===== config.mk =====
export PLATFORM = asap7
export DESIGN_NAME = dct_mac_accum
export DESIGN_NICKNAME = d
export VERILOG_FILES = /design/src/rtl/dct_mac_accum.sv
export SDC_FILE = /design/constraint.sdc
export NUM_CORES = 1
export LEC_CHECK = 0
export BUFFER_PORTS_ARGS = -buffer_cell BUFx2_ASAP7_75t_R
export CORE_UTILIZATION = 58
export CORNER = WC
export CTS_BUF_LIST = BUFx4_ASAP7_75t_R
export CTS_CLUSTER_SIZE = 10
export DETAILED_ROUTE_END_ITERATION = 6
export PLACE_DENSITY = 0.88
export SYNTH_ARGS = -nofsm -noshare
export SYNTH_HDL_FRONTEND = slang
export SYNTH_SLANG_ARGS = --single-unit

===== constraint.sdc =====
# times in ps, capacitances in fF
create_clock -name clk -period 1170 [get_ports clk]
set_input_delay 117 -clock clk [delete_from_list [all_inputs] [get_ports clk]]
set_output_delay 117 -clock clk [all_outputs]
set_load 0.5 [all_outputs]

===== src/rtl/dct_mac_accum.sv =====
// dct_mac_accum: multiply-accumulate stage of the fdct DCT unit.
// Each enabled cycle presents one term (din * coef). Terms flow through a
// three-stage pipeline: input register, product register, then an accumulator FSM.
// That FSM sums TERMS products into one DCT coefficient.
//
// Ports:
//   clk        clock, all state on rising edge
//   rst        asynchronous active-low reset
//   ena        global advance; each enabled cycle presents one term
//   dclr       current term is the first term of a new coefficient
//   din        signed sample
//   coef       signed cosine coefficient
//   result     signed accumulated coefficient, held until next completion
//   res_valid  one-clk pulse when result is updated
//   ovf_err    sticky: a term arrived after TERMS terms without dclr
module dct_mac_accum #(
  parameter int unsigned DWIDTH = 8,
  parameter int unsigned CWIDTH = 16,
  parameter int unsigned TERMS  = 8,
  localparam int unsigned MWIDTH = DWIDTH + CWIDTH,
  localparam int unsigned RWIDTH = MWIDTH + $clog2(TERMS)
) (
  input  logic                     clk,
  input  logic                     rst,
  input  logic                     ena,
  input  logic                     dclr,
  input  logic signed [DWIDTH-1:0] din,
  input  logic signed [CWIDTH-1:0] coef,
  output logic signed [RWIDTH-1:0] result,
  output logic                     res_valid,
  output logic                     ovf_err
);

  // One extra bit so the counter can hold TERMS itself.
  localparam int unsigned CntW = $clog2(TERMS) + 1;

  typedef enum logic [1:0] {StIdle, StAcc, StDone} state_e;

  // S1
  logic signed [DWIDTH-1:0] din_q;
  logic signed [CWIDTH-1:0] coef_q;
  logic                     dclr_q;
  logic                     v1_q;
  // S2
  logic signed [MWIDTH-1:0] mult_res;
  logic                     dclr_qq;
  logic                     v2_q;
  // S3
  state_e                   state_q;
  logic signed [RWIDTH-1:0] acc_q;
  logic [CntW-1:0]          cnt_q;

  logic signed [RWIDTH-1:0] mult_ext;
  logic signed [RWIDTH-1:0] acc_sum;
  logic [CntW-1:0]          cnt_inc;
  logic                     term_s3;

  assign mult_ext = {{(RWIDTH - MWIDTH){mult_res[MWIDTH-1]}}, mult_res};
  assign acc_sum  = acc_q + mult_ext;
  assign cnt_inc  = cnt_q + 1'b1;
  assign term_s3  = ena & v2_q;

  // Input and product stages; both hold whenever ena is low.
  always_ff @(posedge clk or negedge rst) begin
    if (!rst) begin
      din_q    <= '0;
      coef_q   <= '0;
      dclr_q   <= 1'b0;
      v1_q     <= 1'b0;
      mult_res <= '0;
      dclr_qq  <= 1'b0;
      v2_q     <= 1'b0;
    end else if (ena) begin
      din_q    <= din;
      coef_q   <= coef;
      dclr_q   <= dclr;
      v1_q     <= 1'b1;
      mult_res <= MWIDTH'(din_q) * MWIDTH'(coef_q);
      dclr_qq  <= dclr_q;
      v2_q     <= v1_q;
    end
  end

  // Accumulator FSM. res_valid drops on every edge, enabled or not.
  always_ff @(posedge clk or negedge rst) begin
    if (!rst) begin
      state_q   <= StIdle;
      acc_q     <= '0;
      cnt_q     <= '0;
      result    <= '0;
      res_valid <= 1'b0;
      ovf_err   <= 1'b0;
    end else begin
      res_valid <= 1'b0;
      if (term_s3) begin
        if (dclr_qq) begin
          // A new coefficient starts from any state; a partial sum is dropped.
          acc_q   <= mult_ext;
          cnt_q   <= CntW'(1);
          ovf_err <= 1'b0;
          state_q <= StAcc;
        end else begin
          unique case (state_q)
            StIdle: begin
              // Terms before the first dclr are discarded.
            end
            StAcc: begin
              acc_q <= acc_sum;
              cnt_q <= cnt_inc;
              if (cnt_inc == CntW'(TERMS)) begin
                result    <= acc_sum;
                res_valid <= 1'b1;
                state_q   <= StDone;
              end
            end
            StDone: begin
              ovf_err <= 1'b1;
            end
            default: state_q <= StIdle;
          endcase
        end
      end
    end
  end

endmodule

===== asap7_excerpts/config.mk =====
# Excerpt of asap7/config.mk
# The design's config.mk overrides what is set with ?=.
export DONT_USE_CELLS          = *x1p*_ASAP7* *xp*_ASAP7*
export DONT_USE_CELLS          += SDF* ICG*
export IO_PLACER_H             ?= M4
export IO_PLACER_V             ?= M5
export MIN_ROUTING_LAYER       ?= M2
export MIN_CLK_ROUTING_LAYER   ?= M4
export MAX_ROUTING_LAYER       ?= M7

===== asap7_excerpts/tech.lef =====
# Excerpt of asap7/lef/asap7_tech_1x_201209.lef
LAYER M1
  TYPE ROUTING ;
  DIRECTION VERTICAL ;
  PITCH 0.036 ;
  WIDTH 0.018 ;
END M1
LAYER M2
  TYPE ROUTING ;
  DIRECTION HORIZONTAL ;
  WIDTH 0.018 ;
  PITCH 0.045 0.036 ;
END M2
LAYER M3
  TYPE ROUTING ;
  DIRECTION VERTICAL ;
  PITCH 0.036 ;
  WIDTH 0.018 ;
END M3
LAYER M4
  TYPE ROUTING ;
  DIRECTION HORIZONTAL ;
  PITCH 0.048 ;
  WIDTH 0.024 ;
END M4
LAYER M5
  TYPE ROUTING ;
  DIRECTION VERTICAL ;
  PITCH 0.048 ;
  WIDTH 0.024 ;
END M5
LAYER M6
  TYPE ROUTING ;
  DIRECTION HORIZONTAL ;
  PITCH 0.064 ;
  WIDTH 0.032 ;
END M6
LAYER M7
  TYPE ROUTING ;
  DIRECTION VERTICAL ;
  PITCH 0.064 ;
  WIDTH 0.032 ;
  TYPE ROUTING ;
  DIRECTION VERTICAL ;
END M7
# Excerpt of asap7/lef/asap7sc7p5t_28_R_1x_220121a.lef
SITE asap7sc7p5t
  CLASS CORE ;
  SIZE 0.054 BY 0.270 ;
END asap7sc7p5t

===== asap7_excerpts/setRC.tcl =====
# Excerpt of asap7/setRC.tcl
# kohm/um and fF/um, for estimates until the routed wires are extracted.
set_layer_rc -layer M2 -resistance 4.62311E-02 -capacitance 1.84542E-01
set_layer_rc -layer M3 -resistance 3.63251E-02 -capacitance 1.53955E-01
set_layer_rc -layer M4 -resistance 2.03083E-02 -capacitance 1.89434E-01
set_layer_rc -layer M5 -resistance 1.93005E-02 -capacitance 1.71593E-01
set_layer_rc -layer M6 -resistance 1.18619E-02 -capacitance 1.76146E-01
set_layer_rc -layer M7 -resistance 1.25311E-02 -capacitance 1.47030E-01
set_wire_rc -signal -resistance 3.23151E-02 -capacitance 1.73323E-01
set_wire_rc -clock -resistance 5.13971E-02 -capacitance 1.44549E-01

===== asap7_excerpts/cells.lib =====
/* Excerpt of the cell library that the flow read, with its values unchanged. It holds, for a
   selection of cell families, the type with the most instances after synthesis. It also covers part
   of the worst setup path after layout. Some of that path's arcs have their delay table, with only
   the index points near the path's slews and loads. Where several tables fit an arc's edges, the
   slowest sets its delay; tables that set no delay on this path are left out. The other tables are
   samples, cut to their first index points. All files have the units and conditions of the first.
   Everything else is left out. */
/* asap7/lib/NLDM/asap7sc7p5t_AO_RVT_SS_nldm_211120.lib.gz */
library (asap7sc7p5t_AO_RVT_SS_nldm_211120) {
  delay_model : table_lookup;
  capacitive_load_unit (1,ff);
  leakage_power_unit : "1pW";
  time_unit : "1ps";
  voltage_unit : "1V";
  nom_temperature : 100;
  nom_voltage : 0.63;
  operating_conditions (PVT_0P63V_100C) {
    process : 1;
    temperature : 100;
    voltage : 0.63;
  }
  lu_table_template (delay_template_7x7_x1) {
    variable_1 : input_net_transition;
    variable_2 : total_output_net_capacitance;
  }
  cell (AO21x1_ASAP7_75t_R) {
    area : 0.08748;
    leakage_power () {
      value : 1595.57;
    }
    pin (Y) {
      direction : output;
      function : "(A1 * A2) + (B)";
    }
    pin (A1) {
      direction : input;
      capacitance : 0.514506;
      rise_capacitance : 0.514506;
      fall_capacitance : 0.50706;
    }
    pin (A2) {
      direction : input;
      capacitance : 0.528252;
      rise_capacitance : 0.528014;
      fall_capacitance : 0.528252;
    }
    pin (B) {
      direction : input;
      capacitance : 0.529141;
      rise_capacitance : 0.525341;
      fall_capacitance : 0.529141;
    }
  }
  cell (AO221x1_ASAP7_75t_R) {
    area : 0.1458;
    pin (Y) {
      direction : output;
      function : "(A1 * A2) + (B1 * B2) + (C)";
      timing () {
        related_pin : "A2";
        timing_sense : positive_unate;
        timing_type : combinational;
        when : "(A1 * B1 * !B2 * !C)";
        cell_fall (delay_template_7x7_x1) {
          index_1 ("20, 40");
          index_2 ("0.72, 1.44");
          values ( \
            "48.1024, 53.6493", \
            "52.0013, 57.5661" \
          );
        }
      }
    }
    pin (A1) {
      direction : input;
      capacitance : 0.437155;
      rise_capacitance : 0.434319;
      fall_capacitance : 0.437155;
    }
    pin (A2) {
      direction : input;
      capacitance : 0.404668;
      rise_capacitance : 0.403759;
      fall_capacitance : 0.404668;
    }
    pin (B1) {
      direction : input;
      capacitance : 0.483656;
      rise_capacitance : 0.483545;
      fall_capacitance : 0.483656;
    }
    pin (B2) {
      direction : input;
      capacitance : 0.451061;
      rise_capacitance : 0.451061;
      fall_capacitance : 0.44697;
    }
    pin (C) {
      direction : input;
      capacitance : 0.447895;
      rise_capacitance : 0.443705;
      fall_capacitance : 0.447895;
    }
  }
}
/* asap7/lib/NLDM/asap7sc7p5t_INVBUF_RVT_SS_nldm_220122.lib.gz */
library (asap7sc7p5t_INVBUF_RVT_SS_nldm_211120) {
  lu_table_template (delay_template_7x7_x1) {
    variable_1 : input_net_transition;
    variable_2 : total_output_net_capacitance;
  }
  cell (INVx1_ASAP7_75t_R) {
    area : 0.04374;
    leakage_power () {
      value : 707.158;
    }
    pin (Y) {
      direction : output;
      function : "!A";
    }
    pin (A) {
      direction : input;
      capacitance : 0.578766;
      rise_capacitance : 0.578766;
      fall_capacitance : 0.578112;
    }
  }
  cell (INVx2_ASAP7_75t_R) {
    area : 0.05832;
    pin (Y) {
      direction : output;
      function : "!A";
      timing () {
        related_pin : "A";
        timing_sense : negative_unate;
        timing_type : combinational;
        cell_rise (delay_template_7x7_x1) {
          index_1 ("10, 20, 40");
          index_2 ("1.44, 2.88");
          values ( \
            "10.9434, 15.7006", \
            "14.43, 19.3887", \
            "19.1038, 26.0429" \
          );
        }
      }
    }
    pin (A) {
      direction : input;
      capacitance : 1.10936;
      rise_capacitance : 1.10936;
      fall_capacitance : 1.10765;
    }
  }
}
/* asap7/lib/NLDM/asap7sc7p5t_SEQ_RVT_SS_nldm_220123.lib */
library (asap7sc7p5t_SEQ_RVT_SS_nldm_220123) {
  power_lut_template (passive_power_template_7x1) {
    variable_1 : input_transition_time;
  }
  cell (DFFASRHQNx1_ASAP7_75t_R) {
    area : 0.37908;
    leakage_power () {
      value : 4004.39;
    }
    pin (QN) {
      direction : output;
      function : "IQN";
    }
    pin (CLK) {
      direction : input;
      capacitance : 0.433982;
      rise_capacitance : 0.433982;
      fall_capacitance : 0.433396;
      internal_power () {
        when : "(!D * !RESETN * !SETN * !QN)";
        rise_power (passive_power_template_7x1) {
          index_1 ("5, 10, 20");
          values ( \
            "0.212268, 0.210696, 0.208206" \
          );
        }
      }
    }
    pin (D) {
      direction : input;
      capacitance : 0.527811;
      rise_capacitance : 0.527811;
      fall_capacitance : 0.521693;
    }
    pin (RESETN) {
      direction : input;
      capacitance : 0.704025;
      rise_capacitance : 0.704025;
      fall_capacitance : 0.701066;
    }
    pin (SETN) {
      direction : input;
      capacitance : 1.02641;
      rise_capacitance : 1.02641;
      fall_capacitance : 1.0259;
    }
    ff (IQN,IQNN) {
      clear : "!SETN";
      clocked_on : "CLK";
      next_state : "!D";
      preset : "!RESETN";
    }
  }
}
/* asap7/lib/NLDM/asap7sc7p5t_SIMPLE_RVT_SS_nldm_211120.lib.gz */
library (asap7sc7p5t_SIMPLE_RVT_SS_nldm_211120) {
  lu_table_template (delay_template_7x7_x1) {
    variable_1 : input_net_transition;
    variable_2 : total_output_net_capacitance;
  }
  power_lut_template (power_template_7x7_x1) {
    variable_1 : input_transition_time;
    variable_2 : total_output_net_capacitance;
  }
  cell (AND4x1_ASAP7_75t_R) {
    area : 0.10206;
    pin (Y) {
      direction : output;
      function : "(A * B * C * D)";
      timing () {
        related_pin : "B";
        timing_sense : positive_unate;
        timing_type : combinational;
        cell_rise (delay_template_7x7_x1) {
          index_1 ("20, 40");
          index_2 ("1.44, 2.88");
          values ( \
            "51.158, 62.1317", \
            "55.7968, 66.75" \
          );
        }
      }
    }
    pin (A) {
      direction : input;
      capacitance : 0.553061;
      rise_capacitance : 0.552403;
      fall_capacitance : 0.553061;
    }
    pin (B) {
      direction : input;
      capacitance : 0.510941;
      rise_capacitance : 0.510941;
      fall_capacitance : 0.502132;
    }
    pin (C) {
      direction : input;
      capacitance : 0.507309;
      rise_capacitance : 0.507309;
      fall_capacitance : 0.496968;
    }
    pin (D) {
      direction : input;
      capacitance : 0.526481;
      rise_capacitance : 0.526481;
      fall_capacitance : 0.514802;
    }
  }
  cell (FAx1_ASAP7_75t_R) {
    area : 0.20412;
    leakage_power () {
      value : 2874.07;
    }
    pin (CON) {
      direction : output;
      function : "(!A * !B) + (!A * !CI) + (!B * !CI)";
      internal_power () {
        related_pin : "CI";
        when : "(!A * B)";
        rise_power (power_template_7x7_x1) {
          index_1 ("5, 10, 20");
          index_2 ("0.72, 1.44, 2.88");
          values ( \
            "0.164031, 0.164615, 0.165384", \
            "0.163031, 0.16404, 0.165001", \
            "0.160491, 0.161748, 0.163279" \
          );
        }
      }
    }
    pin (SN) {
      direction : output;
      function : "(A * B * !CI) + (A * !B * CI) + (!A * B * CI) + (!A * !B * !CI)";
      timing () {
        related_pin : "A";
        timing_sense : non_unate;
        timing_type : combinational;
        cell_fall (delay_template_7x7_x1) {
          index_1 ("20, 40, 80");
          index_2 ("0.72, 1.44, 2.88");
          values ( \
            "62.1403, 84.2027, 127.957", \
            "67.2627, 89.4454, 133.214", \
            "76.318, 99.1158, 143.252" \
          );
        }
      }
    }
    pin (A) {
      direction : input;
      capacitance : 1.68142;
      rise_capacitance : 1.68142;
      fall_capacitance : 1.67812;
    }
    pin (B) {
      direction : input;
      capacitance : 1.83977;
      rise_capacitance : 1.83875;
      fall_capacitance : 1.83977;
    }
    pin (CI) {
      direction : input;
      capacitance : 1.3961;
      rise_capacitance : 1.3915;
      fall_capacitance : 1.3961;
    }
  }
  cell (NOR2x1_ASAP7_75t_R) {
    area : 0.08748;
    leakage_power () {
      value : 1352.53;
    }
    pin (Y) {
      direction : output;
      function : "(!A * !B)";
      timing () {
        related_pin : "A";
        timing_sense : negative_unate;
        timing_type : combinational;
        cell_fall (delay_template_7x7_x1) {
          index_1 ("20, 40");
          index_2 ("1.44, 2.88");
          values ( \
            "21.118, 28.2535", \
            "28.3449, 35.9602" \
          );
        }
      }
    }
    pin (A) {
      direction : input;
      capacitance : 0.940205;
      rise_capacitance : 0.913092;
      fall_capacitance : 0.940205;
    }
    pin (B) {
      direction : input;
      capacitance : 0.955654;
      rise_capacitance : 0.955654;
      fall_capacitance : 0.953931;
    }
  }
  cell (XOR2x2_ASAP7_75t_R) {
    area : 0.16038;
    pin (Y) {
      direction : output;
      function : "(A * !B) + (!A * B)";
      timing () {
        related_pin : "A";
        timing_sense : negative_unate;
        timing_type : combinational;
        when : "B";
        cell_rise (delay_template_7x7_x1) {
          index_1 ("40, 80");
          index_2 ("1.44, 2.88");
          values ( \
            "58.6494, 64.6361", \
            "67.591, 73.5733" \
          );
        }
      }
    }
    pin (A) {
      direction : input;
      capacitance : 0.847255;
      rise_capacitance : 0.783507;
      fall_capacitance : 0.847255;
    }
    pin (B) {
      direction : input;
      capacitance : 0.901156;
      rise_capacitance : 0.901156;
      fall_capacitance : 0.893152;
    }
  }
}

# Yosys cells after proc, flatten, opt, wreduce, memory -nomap -nowiden

Cells that the tools add are included.

Register bits: 114
Output and inout bits: 29
Logic and storage cells: 44

Multipliers: 1
Equal/unequal tests: 5
Add/subtract/negate cells: 2
Reductions and logical operators: 8
Mux-type cells: 13
Bitwise gates (word level): 2

Operators with widths:

| kind                | count |
|---|---|
| $mux 27             | 2 |
| $add 27x24->27      | 1 |
| $mul 8x16->24       | 1 |
| $mux 4              | 2 |
| $mux 1              | 6 |
| $add 4x1->4 const B | 1 |
| $eq 4x4->1 const B  | 1 |
| $mux 2              | 2 |
| $pmux 2 s2          | 1 |
| $reduce_and 2->1    | 2 |
| $reduce_and 4->1    | 1 |
| $reduce_bool 2->1   | 2 |
| $ne 3x3->1 const B  | 1 |
| $reduce_and 3->1    | 1 |
| $eq 2x1->1 const B  | 1 |
| $eq 2x2->1 const B  | 1 |
| $logic_not 2->1     | 1 |
| $ne 2x1->1 const B  | 1 |
| $reduce_or 2->1     | 1 |
| $and 1x1->1         | 1 |
| $not 1->1           | 1 |

# Depth between registers and ports, before layout

Word-level depth: 6
Gate-level depth with buffers: 22
Gate-level depth less buffers: 21

# Worst setup path after synthesis

OpenSTA, ideal clock, no wires.

Path type: register -> register
Start point: reg din_q[0]
End point: reg mult_res[22]
Slack: -67.1 ps
Data required time: 1,130.7 ps
Cell stages (with the launch flop): 23
Data arrival time: 1,197.9 ps
Clock period less this slack: 1,237.1 ps
Cell sequence: DFFASRHQNx1 > BUFx2 > BUFx2 > NOR2x1 > XNOR2x2 > FAx1 > XOR2x2 > FAx1 > OR2x2 > AOI211x1 > NOR2x1 > INVx1 > FAx1 > MAJx2 > OA21x2 > OR3x1 > AO32x1 > AO221x1 > MAJx2 > AO21x1 > MAJx2 > OA211x2 > AOI221x1

Cells in the longest elaborated chain, start to end: 1

RTL lines:

| element                | line | source |
|---|---|---|
| from (decl)            | 40   | `logic signed [DWIDTH-1:0] din_q;` |
| from (signal assigned) | 74   | `din_q <= din;` |
| $mul 8x16->24          | 78   | `mult_res <= MWIDTH'(din_q) * MWIDTH'(coef_q);` |
| to (signal assigned)   | 78   |  |
| to (decl)              | 45   | `logic signed [MWIDTH-1:0] mult_res;` |

Every way passes these cells.
A chain may end at the register's enable or synchronous reset.

# Final worst setup path

Same ends and word-level chain as after synthesis.

# Cells and area after synthesis, for the excerpt's cell types

Instances and area:

| library cell                  | count | total area (um^2) |
|---|---|---|
| INVx1                         | 241   | 10.541 |
| NOR2x1                        | 152   | 13.297 |
| DFFASRHQNx1                   | 114   | 43.215 |
| AO21x1                        | 94    | 8.223 |
| FAx1                          | 93    | 18.983 |
| XOR2x2                        | 45    | 7.217 |
| AO221x1                       | 6     | 0.875 |
| AND4x1                        | 5     | 0.510 |
| types not in the excerpt (39) | 661   | 71.092 |
| all cells                     | 1,411 | 173.954 |

# Worst setup path after layout, arc by arc

With extracted wires. A load is pins plus wire; the timer also models wire resistance, so a delay can differ from the table's value at that load.

Path type: register -> register
Launch clock arrival: 111.5 ps

Arcs:

| library cell | arc     | edges      | wire delay to the input (ps) | input transition (ps) | output load (fF) | cell delay (ps) |
|---|---|---|---|---|---|---|
| DFFASRHQNx1  | CLK->QN | rise->fall | 0.0                          | 36.6                  | 4.27             | 125.0 |
| OR3x1        | A->Y    | fall->fall | 0.1                          | 75.9                  | 1.60             | 64.1 |
| NOR2x1       | B->Y    | fall->rise | 0.1                          | 29.3                  | 1.88             | 26.8 |
| FAx1         | B->SN   | rise->fall | 0.0                          | 37.0                  | 1.50             | 89.8 |
| XOR2x2       | A->Y    | fall->rise | 0.1                          | 77.0                  | 1.77             | 68.3 |
| FAx1         | A->SN   | rise->fall | 0.1                          | 23.4                  | 1.40             | 83.7 |
| BUFx3        | A->Y    | fall->fall | 0.1                          | 72.3                  | 1.74             | 46.3 |
| NOR2x1       | B->Y    | fall->rise | 0.1                          | 16.0                  | 0.69             | 15.1 |
| AND4x1       | B->Y    | rise->rise | 0.1                          | 29.2                  | 1.89             | 56.6 |
| NOR2x1       | A->Y    | rise->fall | 0.2                          | 39.7                  | 1.80             | 30.1 |
| INVx2        | A->Y    | fall->rise | 0.1                          | 34.1                  | 1.82             | 19.3 |
| FAx1         | A->CON  | rise->fall | 0.1                          | 22.7                  | 1.66             | 34.5 |
| MAJx2        | C->Y    | fall->fall | 0.1                          | 52.3                  | 1.61             | 54.2 |
| OA21x2       | A1->Y   | fall->fall | 0.2                          | 22.1                  | 1.74             | 41.4 |
| OR3x1        | A->Y    | fall->fall | 0.3                          | 19.4                  | 1.36             | 48.0 |
| AO32x1       | A1->Y   | fall->fall | 0.1                          | 25.3                  | 2.30             | 55.3 |
| AO221x1      | A2->Y   | fall->fall | 0.3                          | 34.7                  | 1.32             | 55.5 |
| MAJx2        | C->Y    | fall->fall | 0.2                          | 29.0                  | 0.65             | 45.0 |
| AO21x1       | B->Y    | fall->fall | 0.1                          | 19.5                  | 2.05             | 42.7 |
| MAJx2        | C->Y    | fall->fall | 0.2                          | 28.7                  | 1.47             | 48.0 |
| OA211x2      | A1->Y   | fall->fall | 0.1                          | 22.4                  | 0.92             | 50.6 |
| AOI221x1     | C->Y    | fall->rise | 0.1                          | 21.4                  | 0.83             | 24.0 |

Data arrival time: 1,238.4 ps
Data required time: 1,245.0 ps
Slack: 6.6 ps

==> impl_results.md <==
* Setup WS post-layout at 6.56 ps
* First-pass DRT Iterations at 4
* Most frequent cells in the layout: 238 x INVx1, 151 x NOR2x1, 114 x DFFASRHQNx1, 114 x TIEHIx1, 101 x BUFx2
* Worst-Skew Late Latency at 115 ps
* Num CTS Buffers at 17
* Fin. Hold Viols at 0
* CTS clk-pin slew, worst paths at 37 ps
* M2 WL at 1100 µm
* Max-Cap Viols at 0
* M3 WL at 1700 µm
* Antenna diode count at 0
* Synth Cell Area at 174 µm²
* Seq cells post-synth at 114
* Pwr dens at 5350 mW/mm²
* CP Capture Point: mult_res[22]
* Largest stage delay on the critical path at 125 ps
* Filler cell count in the final layout at 1414
* Largest net degree at the start of global routing at 63
* Tcrit/Tclk final at 99.4%
* Hpwl dp at 2320 µm
* # rows at 63
* CP required at 1245 ps
* Min cycle time layout at 1163 ps
* Slew Viols, Final at 0
* Worst vdd ir at 1.88 mV
* Skew final at 11.3 ps
* Core area at 294 µm²
* First-pass GRT wire length at 5130 µm
* Post-synthesis sequential area ratio at 24.8%
* Final WL at 3160 µm
* Htree depth at 4
* Area grow syn2layout at 8.81%
* Initial Util at 59.2%
* Die Height at 19.3 µm
* Critical path, cell by cell: OR3x1, NOR2x1, FAx1, XOR2x2, FAx1, BUFx3, NOR2x1, AND4x1, NOR2x1, INVx2, FAx1, MAJx2, OA21x2, OR3x1, AO32x1, AO221x1, MAJx2, AO21x1, MAJx2, OA211x2, AOI221x1
* Grt ovf at 0
* Routed vias/inst at 6.96
* Critical path startpoint: din_q[0]
* Die Area at 373 µm²
* Vias in the first global route at 11200
* FF-to-FF path depth at 21
* Gr usage total at 10.4%
* RR Endpoint: mult_res[22]
* Main synth FF type: DFFASRHQNx1
* Least-Margin Pin Slew at 254 ps
* Commonest non-fill, non-tap cell in the layout: INVx1
* DRC violations left at 0
* Mean Syn Cell Area at 0.123 µm²
* CP endpoint kind: flop
* Status: complete, no violations
* Final Util at 64.4%
* Die X at 19.3 µm
* Port Buffers at 56
* Worst min path class: in -> async
* Lkg Pwr at 1.77 µW
* Origin of the critical flop-to-flop path: din_q[0]
* CP Launch Type: flop
* CP max FO at 4
* Initial DRC Count at 287
* Setup WS pre-CTS at -15.6 ps
* Vias at 12000
* Antenna-violating nets left at 0
* Final setup fails at 0
* M4 routed WL at 320 µm
* Synth warn at 1
* Relative slew slack at 20.7%
* Critical path data arrival time at 1238 ps
* Clock Path Buffers at 2
* Setup CP Type: reg -> reg
* Ports at 57
* Hold-fix buffers, CTS at 0
* Fmax at 860 MHz
* Share of cells above drive strength 1 at 33.9%
* Nets@finish at 1704
* DR WL/cell at 1.84 µm
* Clock tree sinks at 114
* CP max-delay cell: DFFASRHQNx1
* Post-synth cell types at 47
* Root Buffer: BUFx4
* CTS tree: built
* Asr flop ratio synth at 100%
* Cells after Synth at 1411
* Placer Congestion at 0.604
* R2r setup slk at 7 ps
Yosys cell counts, types with 5 or more instances:
master / instances / area [µm²]
AO21x1: 94 / 8.22
OA21x2: 67 / 6.84
BUFx4f: 7 / 0.816
XOR2x2: 45 / 7.22
AO32x1: 12 / 1.40
AND3x1: 32 / 2.80
DFFASRHQNx1: 114 / 43.2
AOI21x1: 13 / 1.52
OR3x1: 35 / 3.06
INVx1: 241 / 10.5
XNOR2x1: 5 / 0.875
NOR2x1: 152 / 13.3
AND2x2: 51 / 4.46
FAx1: 93 / 19.0
MAJx2: 41 / 5.38
XNOR2x2: 71 / 11.4
AO221x1: 6 / 0.875
BUFx2: 69 / 5.03
OA211x2: 20 / 2.33
NAND2x1: 81 / 7.09
OAI21x1: 26 / 3.03
OR2x2: 64 / 5.60
OR4x1: 14 / 1.43
AND4x1: 5 / 0.510
BUFx3: 7 / 0.612
layer usage:
| layer | vias up | GRT usage [%] | part of all wire, % |
|---|---|---|---|
| M1 | 4462 | - | - |
| M5 | 0 | 1.54 | 1.1 |
| M4 | 50 | 2.19 | 10 |
| M3 | 759 | 22.5 | 54 |
| M2 | 6715 | 23.9 | 35 |
| M6 | 0 | 0 | 0 |
| M7 | - | 0 | 0 |
power breakdown:
part / total, µW / switching [µW] / internal [µW]
registers: 186 / 50.9 / 135
clock network: 67.8 / 41.0 / 26.7
logic: 758 / 343 / 413
total: 1010 / 435 / 575
worst max-delay path: cells and delay by family (launching register included):
family / cells / cell delay [ps]
XOR/XNOR: 1 / 68
flip-flops: 1 / 125
AND/OR/NAND/NOR: 6 / 241
buffers and inverters: 2 / 66
adder cells (fa/ha/maj): 6 / 355
AO/OA/AOI/OAI: 6 / 269
per-stage QoR:
| stage | cells | cell area, µm² | hold slack, ps | total power [µW] | setup TNS, ps |
|---|---|---|---|---|---|
| 2_1_floorplan | 1524 | 179 | 79.8 | 851 | -29.0 |
| 3_3_place_gp | 1659 | 183 | 83.2 | 902 | 0 |
| 3_5_place_dp | 1659 | 183 | 83.1 | 917 | -15.6 |
| 4_1_cts | 1699 | 187 | 25.4 | 993 | 0 |
| 5_1_grt | 1722 | 189 | 18.8 | 1050 | -25.0 |
| 6_report | 1722 | 189 | 22.5 | 1010 | 0 |
state kept, by name (all words and copies together) (netlist names):
signal / cells
result: 27
v2_q: 1
mult_res: 24
acc_q: 27
state_q: 2
res_valid: 1
din_q: 8
coef_q: 16
dclr_qq: 1
dclr_q: 1
cnt_q: 4
ovf_err: 1
v1_q: 1
worst min path at each step:
stage	start	to	slack, ps
floorplan	cnt_q[3]	cnt_q[3]	80
global placement	result[26]	result[26]	83
detailed placement	cnt_q[3]	cnt_q[3]	83
CTS	dclr	dclr_q	25
global route	rst	result[4]	19
finish	rst	result[6]	23
cell type report:
type | count | area (µm²) | share of cell area, %
clock buffer | 18 | 1.84 | 0.971
multi-input combinational | 966 | 113 | 59.7
timing repair buffer | 127 | 9.90 | 5.23
tie | 114 | 4.99 | 2.63
inverter | 243 | 10.7 | 5.68
tap | 126 | 3.67 | 1.94
clock inverter | 14 | 1.91 | 1.01
sequential | 114 | 43.2 | 22.8
what timing repair did:
item	CTS	global route
gates resized for setup	2	12
endpoints found under the setup margin	1	1
setup buffers	8	23
pin swaps	6	14
cells by family after synthesis:
| family | count (synthesis) | share of synthesized area [%] |
|---|---|---|
| AO/OA/AOI/OAI | 264 | 16.6 |
| XOR/XNOR | 125 | 11.6 |
| adder cells (fa/ha/maj) | 134 | 14.0 |
| buffers and inverters | 330 | 10.2 |
| flip-flops | 114 | 24.8 |
| other | 1 | 0.0251 |
| AND/OR/NAND/NOR | 443 | 22.8 |
Power figures use the tool's default switching activity.
